**src/rtl/mem_port_arbiter.sv**
```systemverilog
// Single-port RAM arbiter between CPU fetch (IF) and memory (D) stages; D has fixed priority.
// Define MEM_ARB_FAIR_EN to let IF win one slot after STARVE_MAX consecutive D grants.
module mem_port_arbiter #(
    parameter int unsigned ADDR_W     = 32,
    parameter int unsigned DATA_W     = 32,
    parameter int unsigned RD_LAT     = 2,
    parameter int unsigned STARVE_MAX = 4
) (
    input  logic                clk,
    input  logic                reset,
    input  logic                if_req,
    input  logic [ADDR_W-1:0]   if_addr,
    output logic                if_gnt,
    output logic                if_rvalid,
    output logic [DATA_W-1:0]   if_rdata,
    input  logic                d_req,
    input  logic                d_we,
    input  logic [ADDR_W-1:0]   d_addr,
    input  logic [DATA_W-1:0]   d_wdata,
    input  logic [DATA_W/8-1:0] d_wstrb,
    output logic                d_gnt,
    output logic                d_rvalid,
    output logic [DATA_W-1:0]   d_rdata,
    output logic                mem_en,
    output logic [DATA_W/8-1:0] mem_we,
    output logic [ADDR_W-1:0]   mem_addr,
    output logic [DATA_W-1:0]   mem_wdata,
    input  logic [DATA_W-1:0]   mem_rdata,
    output logic                busy
);

    if (RD_LAT < 1 || RD_LAT > 4) begin : g_bad_lat
        $error("mem_port_arbiter: RD_LAT must be 1..4");
    end
    if (STARVE_MAX > 7) begin : g_bad_starve
        $error("mem_port_arbiter: STARVE_MAX must fit the 3-bit counter");
    end

    logic [RD_LAT-1:0] vld_q, vld_d;
    logic [RD_LAT-1:0] own_q, own_d;   // 1 = D owns the read, 0 = IF
    logic [ADDR_W-1:0] addr_q;
    logic [DATA_W-1:0] wdata_q;
    logic              if_win;
    logic              rd_gnt;

`ifdef MEM_ARB_FAIR_EN
    localparam logic [2:0] STARVE_LIM = 3'(STARVE_MAX);
    logic [2:0] starve_q, starve_d;

    assign if_win = (starve_q == STARVE_LIM) && if_req && d_req;

    always_comb begin
        starve_d = starve_q;
        if (if_gnt || !if_req) begin
            starve_d = '0;
        end else if (d_gnt && starve_q != STARVE_LIM) begin
            starve_d = starve_q + 3'd1;
        end
    end

    always_ff @(posedge clk) begin
        if (reset) begin
            starve_q <= '0;
        end else begin
            starve_q <= starve_d;
        end
    end
`else
    assign if_win = 1'b0;
`endif

    // Grants are suppressed during reset so every output reads 0 while it is held.
    assign d_gnt  = !reset && d_req && !if_win;
    assign if_gnt = !reset && if_req && !d_gnt;
    assign mem_en = d_gnt || if_gnt;
    assign mem_we = (d_gnt && d_we) ? d_wstrb : '0;
    assign rd_gnt = if_gnt || (d_gnt && !d_we);

    always_comb begin
        mem_addr  = addr_q;
        mem_wdata = wdata_q;
        if (reset) begin
            mem_addr  = '0;
            mem_wdata = '0;
        end else if (d_gnt) begin
            mem_addr  = d_addr;
            mem_wdata = d_wdata;
        end else if (if_gnt) begin
            mem_addr  = if_addr;
        end
    end

    always_comb begin
        vld_d = (vld_q << 1) | RD_LAT'(rd_gnt);
        own_d = (own_q << 1) | RD_LAT'(d_gnt);
    end

    always_ff @(posedge clk) begin
        if (reset) begin
            vld_q   <= '0;
            own_q   <= '0;
            addr_q  <= '0;
            wdata_q <= '0;
        end else begin
            vld_q <= vld_d;
            own_q <= own_d;
            if (mem_en) begin
                addr_q  <= mem_addr;
                wdata_q <= mem_wdata;
            end
        end
    end

    assign if_rvalid = !reset && vld_q[RD_LAT-1] && !own_q[RD_LAT-1];
    assign d_rvalid  = !reset && vld_q[RD_LAT-1] &&  own_q[RD_LAT-1];
    assign if_rdata  = if_rvalid ? mem_rdata : '0;
    assign d_rdata   = d_rvalid  ? mem_rdata : '0;
    assign busy      = !reset && (|vld_q);

endmodule

```
**config.mk**
```make
export PLATFORM = asap7
export DESIGN_NAME = mem_port_arbiter
export DESIGN_NICKNAME = d
export VERILOG_FILES = /design/src/rtl/mem_port_arbiter.sv
export SDC_FILE = /design/constraint.sdc
export NUM_CORES = 1
export LEC_CHECK = 0
export BUFFER_PORTS_ARGS = -buffer_cell BUFx3_ASAP7_75t_R
export CORE_AREA = 0.8 0.8 13.1 13.3
export CORNER = TC
export CTS_BUF_LIST = BUFx4_ASAP7_75t_R BUFx8_ASAP7_75t_R BUFx16f_ASAP7_75t_R
export CTS_CLUSTER_DIAMETER = 8
export DETAILED_ROUTE_END_ITERATION = 8
export DIE_AREA = 0 0 13.9 14.1
export PLACE_DENSITY_LB_ADDON = 0.25
export SLEW_MARGIN = 30
export SYNTH_ARGS = -nofsm -noshare
export SYNTH_HDL_FRONTEND = slang
export SYNTH_SLANG_ARGS = --single-unit
```
**constraint.sdc**
```tcl
# times in ps, capacitances in fF
create_clock -name clk -period 190 [get_ports clk]
set_clock_uncertainty 5 [all_clocks]
set_input_delay 9.5 -clock clk [delete_from_list [all_inputs] [get_ports clk]]
set_output_delay 9.5 -clock clk [all_outputs]
set_load 2 [all_outputs]
```
==> results of run 1 <==
==> cell usage in the layout, fill, tap and decap left out, types with 3 or more instances in the layout <==
master,instances
BUFx3,235
NOR2x1,34
AND3x1,67
NAND2x1,32
AND2x2,28
OA211x2,128
BUFx4,9
BUFx2,143
INVx1,3
AND2x4,11
DFFHQNx1,68
OR3x1,33
BUFx6f,67
==> cells by family after synthesis <==
| kind of cell | synth area share |
|---|---|
| AO/OA/AOI/OAI | 0.259 |
| flip-flops | 0.337 |
| buffers and inverters | 0.0870 |
| AND/OR/NAND/NOR | 0.316 |
==> tightest hold or removal path: stages <==
cell and delay, ps:
BUFx2 15, BUFx3 16, BUFx2 17, OA211x2 30
==> power groups by stage <==
stage               clock, mW  combinational (mW)  sequential, mW
floorplan                   0               0.198           0.479
global placement            0               0.331           0.480
detailed placement          0               0.333           0.480
CTS                     0.346               0.403           0.464
global route            0.359               0.434           0.465
finish                  0.342               0.419           0.464
==> path summary, 6_finish.rpt <==
path                       to  slack, ps  depth (start not counted)
setup / recovery  d_rdata[26]        -69                          5
hold / removal     wdata_q[4]          4                          4
setup reg to reg    addr_q[0]         30                          4
hold reg to reg      own_q[1]         60                          2
==> what timing repair did <==
action                                  4_1_cts  5_1_grt
pin swaps                                    48       32
endpoints found under the setup margin      131      131
resized for setup                            43       20
hold endpoints to repair                     68        5
setup buffers                                 6        0
gates cloned                                  4        1
hold buffers                                138        5
==> per-layer routing <==
layer  part of all wire  vias up  track usage
M3                 0.46      544        0.208
M2                 0.34     3226        0.226
M6                    0        0            0
M1                    -     2500            -
M5                0.086        0       0.0534
M7                    0        -            0
M4                 0.12      193       0.0516
==> through the flow <==
stage,hold WS (ps),TNS [ps],cell area (sq um)
after floorplan,-0.000215,0,58.8
after CTS,1.28,-5911,98.2
final,3.73,-6005,99.8
after detailed placement,23.5,-57.0,83.3
after global placement,23.2,-0.685,83.3
after global routing,0.0293,-7257,99.8
==> flip-flops by register name (all words and copies together) (netlist names) <==
register / count
wdata_q: 32
own_q: 2
vld_q: 2
addr_q: 32
==> area by class of cell <==
type / instances / share of cell area
timing repair buffer: 446 / 0.411
multi-input combinational: 337 / 0.340
sequential: 68 / 0.199
tap: 92 / 0.0269
clock buffer: 13 / 0.0191
inverter: 5 / 0.00278
clock inverter: 2 / 0.00117
==> metrics.txt, run 1 <==
instance count after placement with tap cells included 797; Buffers & Inverters on Critical Path 3; most frequent cell after synthesis OA211x2; Post-Syn Area 58.8 sq um; sequence of cells on the critical path BUFx3 -> NOR2x2 -> BUFx3 -> AND3x1 -> BUFx3; M4 WL 218 microns; latest clock arrival within the worst-skew pair 63 ps; M2 WL 635 microns; total power draw 1.22 mW; share of power burned in the clock network 0.279; Switching Fraction 0.264; maximum net fanout on the critical path 8; half-perimeter wire length after placement 1.23 mm; number of synthesized register bits 68; average size of a mapped cell 0.126 sq um; clock transition at the register clock pins on the worst setup and hold paths after CTS 23 ps; slack of the critical path -69.0 ps; via count of the first global-routing pass 6049; distinct cell type count after synthesis 17; kind of capture point of the worst setup path output pin; post-route ant nets 0; final setup vio count 131; sw power 0.324 mW; wire length of the first global-routing pass 2.80 mm; internal portion of total power 0.901 mW; number of remaining DRC errors 0; number of rows in the core area 46; area share of the leading cell type in the synthesized netlist 0.337; Tcrit/Tclk final 1.36; Startpoint Class flop; number of nets in the synthesized netlist 602; startpoint of the worst register-to-register path addr_q[0]; maximum number of pins on one net before global-route repair 66; number of warnings reported in the yosys synthesis log 1; largest delay contributor family on the critical path buffers and inverters; Buffers on Ports 274; Diodes inserted 0; Die X-Extent 13.9 microns; Worst Max-Slew Pin Slew 99.5 ps; DR WL/cell 1.95 microns; violation count after the first detailed-routing iteration 217; Clock Root Buffer BUFx4; library cell appearing most often on the critical path BUFx3; failing checks negative setup slack; CP required 176 ps; predominant post-synthesis flop cell DFFHQNx1; sum of M3 wire segment lengths after detailed routing 866 microns; total routing usage reported by global routing 0.110; run status finished, violations left; placement-stage worst setup slack -3.63 ps; total of max-cap violations 0; Via Count 6463; Arrival @ worst endpoint 244 ps; proportion of register bits with asynchronous set or reset after synthesis 0; fraction of layout instances using a drive strength above 1 0.727; total leakage power 106 nW; final hold violation count 0; Final Core Density 0.656; RSZ-0062 raised after global routing yes; peak clock frequency supported by timing 3860 MHz; total clock buffers created by CTS 9; last weighted congestion value of the routability-driven placer 0.603; # fillers 714; Pwr Density 12300 mW/mm^2; source of the critical timing path vld_q[1]; cell type with the highest aggregate area in the netlist DFFHQNx1; clock tree from TritonCTS built; final critical path time including I/O delays and setup 259 ps; ranking of synthesized cells by area DFFHQNx1 34%, OA211x2 25%, AND3x1 10%; synthesis-to-finish area growth 69.7%; Initial Utilization 0.386; clk sink count 68; depth of the CTS H-tree 3; # nets final 1004; worst hold path type in -> reg; total grt overflow 0; start point of the worst hold path d_wdata[4]; wire length after detailed routing 1.88 mm; number of pins with negative max-slew slack in the final report 0; logic gate share of total power 0.342; type of the worst setup path reg -> out; I/O pin count 275; Worst VDD drop 4470 uV; vias per inst 6.71; sequential fraction of design power 0.379; Initial DRT Pass Iterations 4; maximum clock path buffer count 2; top cell types by occurrence after synthesis 128 x OA211x2, 68 x DFFHQNx1, 67 x AND3x1; Worst slew margin 0.689; cell count after synthesis 465; largest incremental delay on the critical path 59 ps; sequential fraction of the synthesis area 0.337; area taken by multi-input logic gates 34.0 sq um; Die Height 14.1 microns; final cell count without fillers 963; area of all sequential standard cells 19.8 sq um; core area 152 sq um; floorplan die area 196 sq um; crit path max-delay cell type DFFHQNx1
Power figures use the tool's default switching activity.
==> run 2: changes to the inputs <==
--- a/config.mk
+++ b/config.mk
@@ -6,12 +6,12 @@
 export NUM_CORES = 1
 export LEC_CHECK = 0
 export BUFFER_PORTS_ARGS = -buffer_cell BUFx3_ASAP7_75t_R
-export CORE_AREA = 0.8 0.8 13.1 13.3
+export CORE_AREA = 0.8 0.8 12.4 12.6
 export CORNER = TC
 export CTS_BUF_LIST = BUFx4_ASAP7_75t_R BUFx8_ASAP7_75t_R BUFx16f_ASAP7_75t_R
 export CTS_CLUSTER_DIAMETER = 8
 export DETAILED_ROUTE_END_ITERATION = 8
-export DIE_AREA = 0 0 13.9 14.1
+export DIE_AREA = 0 0 13.2 13.4
 export PLACE_DENSITY_LB_ADDON = 0.25
 export SLEW_MARGIN = 30
 export SYNTH_ARGS = -nofsm -noshare
==> metrics.txt, run 2 (synthesized netlist as in run 1, its figures left out) <==
latest clock arrival within the worst-skew pair 61 ps; total routing usage reported by global routing 0.121; Worst Max-Slew Pin Slew 110 ps; wire length after detailed routing 1.85 mm; final setup vio count 131; Via Count 6480; maximum clock path buffer count 2; number of remaining DRC errors 0; placement-stage worst setup slack -2.31 ps; Endpoint, Worst Hold addr_q[19]; M2 WL 622 microns; floorplan die area 177 sq um; number of rows in the core area 43; Buffers on Ports 274; last weighted congestion value of the routability-driven placer 0.565; Die X-Extent 13.2 microns; # nets final 994; library cell appearing most often on the critical path BUFx3; sequential fraction of design power 0.393; CP required 176 ps; largest incremental delay on the critical path 59 ps; Initial DRT Pass Iterations 4; clock transition at the register clock pins on the worst setup and hold paths after CTS 22 ps; kind of capture point of the worst setup path output pin; slack of the critical path -63.9 ps; final hold violation count 0; area of all sequential standard cells 19.8 sq um; total leakage power 104 nW; logic gate share of total power 0.351; DR WL/cell 1.95 microns; peak clock frequency supported by timing 3940 MHz; violation count after the first detailed-routing iteration 175; startpoint of the worst register-to-register path addr_q[27]; cells on worst reg2reg path 3; synthesis-to-finish area growth 67.5%; vias per inst 6.84; Switching Fraction 0.274; maximum net fanout on the critical path 16; clock tree from TritonCTS built; core area 134 sq um; Reg-to-Reg End addr_q[27]; internal portion of total power 0.856 mW; Pwr Density 12000 mW/mm^2; Die Height 13.4 microns; Final Core Density 0.734; total clock buffers created by CTS 9; sw power 0.323 mW; Initial Utilization 0.438; Clock Root Buffer BUFx4; post-route ant nets 0; Reg2Reg Setup Slack 43 ps; sequence of cells on the critical path BUFx3 -> NOR2x2 -> BUFx6f -> AND3x1 -> BUFx3; depth of the CTS H-tree 3; clk sink count 68; Final Hold Slack 5.03 ps; Startpoint Class flop; run status finished, violations left; crit path max-delay cell type DFFHQNx1; via count of the first global-routing pass 6184; type of the worst setup path reg -> out; Arrival @ worst endpoint 239 ps; area taken by multi-input logic gates 34.0 sq um; worst hold path type in -> reg; Tcrit/Tclk final 1.34; maximum number of pins on one net before global-route repair 70; Worst slew margin 0.656; total grt overflow 0; source of the critical timing path vld_q[1]; registers with the most flip-flops addr_q: 32 flops, wdata_q: 32 flops; wire length of the first global-routing pass 2.81 mm; total power draw 1.18 mW; most common library cell in the layout ignoring fill and taps BUFx3; failing checks negative setup slack; Cells on Worst Hold Path 4; sum of M3 wire segment lengths after detailed routing 884 microns; half-perimeter wire length after placement 1.22 mm; # fillers 620; most frequent cells in the layout 234 x BUFx3, 136 x BUFx2, 128 x OA211x2; Worst VDD drop 4390 uV; start point of the worst hold path d_addr[19]; fraction of layout instances using a drive strength above 1 0.724; M4 WL 203 microns; I/O pin count 275; total of max-cap violations 0; final critical path time including I/O delays and setup 254 ps; number of pins with negative max-slew slack in the final report 0; Diodes inserted 0; share of power burned in the clock network 0.256; RSZ-0062 raised after global routing yes
==> run 2: cell types whose count changed in the layout (fill, tap and decap cells not counted), sizes merged <==
| cell | change |
|---|---|
| INV | +2 |
| BUF | -11 |
==> run 2: per-layer routing <==
metal,track usage,up-vias,part of all wire
M3,0.239,547,0.48
M1,-,2481,-
M7,0,-,0
M2,0.246,3248,0.34
M5,0.0600,0,0.076
M6,0,0,0
M4,0.0506,204,0.11
==> run 2: final cells by class <==
| cell class | instances | area share |
|---|---|---|
| clock inverter | 4 | 0.00237 |
| inverter | 5 | 0.00281 |
| sequential | 68 | 0.201 |
| timing repair buffer | 436 | 0.408 |
| tap | 86 | 0.0255 |
| multi-input combinational | 337 | 0.345 |
| clock buffer | 12 | 0.0154 |
==> run 2: power groups by stage <==
stage | clock network [mW] | logic [mW] | registers, mW
CTS | 0.305 | 0.396 | 0.464
global placement | 0 | 0.329 | 0.480
global route | 0.321 | 0.429 | 0.465
detailed placement | 0 | 0.332 | 0.480
floorplan | 0 | 0.198 | 0.479
finish | 0.302 | 0.414 | 0.464
==> run 2: metrics by stage <==
stage / cells / area, sq um / setup TNS (ps)
after floorplan: 465 / 58.8 / 0
after global routing: 948 / 98.5 / -7133
after global placement: 789 / 83.0 / 0
after detailed placement: 789 / 83.0 / -25.9
after CTS: 945 / 96.8 / -6154
final: 948 / 98.5 / -5816
==> run 2: how the worst max path moves through the flow <==
stage	to	slack, ps	depth (start not counted)
after floorplan	if_rdata[10]	8	4
after global placement	mem_addr[8]	2	6
after detailed placement	if_rdata[20]	-2	5
after CTS	d_rdata[9]	-67	5
after global routing	d_rdata[6]	-76	5
final	d_rdata[6]	-64	5
==> run 2: timing repair <==
item / in CTS / in global routing
hold buffers: 136 / 0
cloned: 2 / 3
setup buffers: 2 / 0
endpoints found under the hold margin: 68 / 0
pin swaps: 20 / 24
resized for setup: 33 / 29
setup endpoints to repair: 131 / 131
==> run 2: critical path, delay by kind of cell (launching register included) <==
family | cells | cell delay (ps)
flip-flops | 1 | 59
AND/OR/NAND/NOR | 2 | 43
buffers and inverters | 3 | 74
==> run 3: changes to the inputs <==
--- a/config.mk
+++ b/config.mk
@@ -9,9 +9,11 @@
 export CORE_AREA = 0.8 0.8 12.4 12.6
 export CORNER = TC
 export CTS_BUF_LIST = BUFx4_ASAP7_75t_R BUFx8_ASAP7_75t_R BUFx16f_ASAP7_75t_R
-export CTS_CLUSTER_DIAMETER = 8
+export CTS_CLUSTER_DIAMETER = 5
 export DETAILED_ROUTE_END_ITERATION = 8
 export DIE_AREA = 0 0 13.2 13.4
+export GPL_TIMING_DRIVEN = 0
+export HOLD_SLACK_MARGIN = 15.0
 export PLACE_DENSITY_LB_ADDON = 0.25
 export SLEW_MARGIN = 30
 export SYNTH_ARGS = -nofsm -noshare
==> metrics.txt, run 3 (synthesized netlist as in run 1, its figures left out) <==
peak clock frequency supported by timing 3900 MHz; Endpoint, Worst Hold own_q[1]; wire length of the first global-routing pass 3.20 mm; last weighted congestion value of the routability-driven placer 0.559; total clock buffers created by CTS 9; final standard cell area without fillers 105 sq um; placement-stage worst setup slack -17.9 ps; floorplan die area 177 sq um; post-route ant nets 0; Cells on Worst Hold Path 6; total routing usage reported by global routing 0.139; type of the worst setup path reg -> out; most frequent cells in the layout 254 x BUFx3, 227 x BUFx2, 128 x OA211x2; latest clock arrival within the worst-skew pair 61 ps; Worst VDD drop 4250 uV; synthesis-to-finish area growth 78.7%; total grt overflow 0; largest delay contributor family on the critical path buffers and inverters; failing checks negative setup slack; Initial Utilization 0.438; depth of the CTS H-tree 3; slack of the critical path -66.1 ps; Worst Max-Slew Pin Slew 44.5 ps; Initial DRT Pass Iterations 4; Via Count 7117; Tcrit/Tclk final 1.35; cells on worst reg2reg path 5; Reg2Reg Setup Slack 12 ps; Die Height 13.4 microns; wire length after detailed routing 2.14 mm; Buffers on Ports 272; via count of the first global-routing pass 6893; maximum net fanout on the critical path 10; half-perimeter wire length after placement 1.41 mm; clk sink count 68; clock tree from TritonCTS built; start point of the worst hold path reset; startpoint of the worst register-to-register path addr_q[26]; final setup vio count 131; vias per inst 6.81; final cell count without fillers 1045; crit path max-delay cell type DFFHQNx1; number of remaining DRC errors 0; Worst slew margin 0.861; final hold violation count 0; kind of capture point of the worst setup path output pin; fraction of layout instances using a drive strength above 1 0.751; Startpoint Class flop; RSZ-0062 raised after global routing yes; Die X-Extent 13.2 microns; final critical path time including I/O delays and setup 256 ps; violation count after the first detailed-routing iteration 74; run status finished, violations left; clock transition at the register clock pins on the worst setup and hold paths after CTS 21 ps; number of rows in the core area 43; Arrival @ worst endpoint 242 ps; Final Hold Slack 22.1 ps; registers with the most flip-flops addr_q: 32 flops, wdata_q: 32 flops; Diodes inserted 0; most common library cell in the layout ignoring fill and taps BUFx3; total leakage power 111 nW; instance count after placement with tap cells included 823; core area 134 sq um; maximum number of pins on one net before global-route repair 12; Reg-to-Reg End addr_q[26]; Pwr Density 11800 mW/mm^2; Buffers & Inverters on Critical Path 3; largest incremental delay on the critical path 61 ps; worst hold path type in -> reg; DR WL/cell 2.04 microns; Post-DP Area 85.1 sq um; Clock Root Buffer BUFx4; sequence of cells on the critical path INVx1 -> AND2x4 -> BUFx6f -> AND3x1 -> BUFx3; # nets final 1092; total of max-cap violations 0; I/O pin count 275; CP required 176 ps; number of pins with negative max-slew slack in the final report 0; total power draw 1.24 mW; maximum clock path buffer count 2
## run 3: worst max-delay path by stage
stage / startpoint / to / slack, ps / depth (start not counted)
6_report: vld_q[1] / if_rdata[27] / -66 / 5
3_5_place_dp: vld_q[1] / if_rdata[27] / -18 / 5
5_1_grt: vld_q[1] / if_rdata[20] / -76 / 5
2_1_floorplan: vld_q[1] / if_rdata[10] / 8 / 4
3_3_place_gp: vld_q[1] / if_rdata[16] / -18 / 5
4_1_cts: vld_q[1] / if_rdata[27] / -66 / 5
## run 3: final cells by class
class | count | area (sq um)
sequential | 68 | 19.8
fill | 609 | 29.1
timing repair buffer | 479 | 41.5
tap | 86 | 2.51
clock inverter | 3 | 0.175
multi-input combinational | 337 | 33.9
clock buffer | 12 | 1.66
buffer | 55 | 5.18
inverter | 5 | 0.262
## run 3: stage by stage
stage               utilization  TNS, ps
floorplan                     -        0
global placement          0.634     -875
detailed placement        0.634    -1012
CTS                       0.756    -5611
global route              0.783    -6693
finish                    0.783    -5600
## run 3: what timing repair did
action	4_1_cts	5_1_grt
resized for setup	38	23
pin swaps	51	24
endpoints found under the hold margin	68	11
endpoints found under the setup margin	131	135
setup buffers	3	3
hold buffers	171	31
gates cloned	0	0
## run 3: report_power, final
group,internal [mW],switching [mW],total [mW]
combinational,0.282,0.175,0.457
sequential,0.451,0.0133,0.464
clock,0.169,0.151,0.320
total,0.901,0.339,1.24
## run 3: worst reg2reg max path: stages, from the launching register on
cell and delay [ps]:
DFFHQNx1 55, NOR2x1 12, OR3x1 33, BUFx3 20
OA211x2 34, BUFx2 20
## run 3: per-layer routing
metal | track usage | vias to the layer above | routed length, microns
M1 | - | 2676 | -
M2 | 0.278 | 3621 | 687
M3 | 0.288 | 616 | 1050
M4 | 0.0486 | 204 | 236
M5 | 0.0614 | 0 | 163
M6 | 0 | 0 | 0
M7 | 0 | - | 0
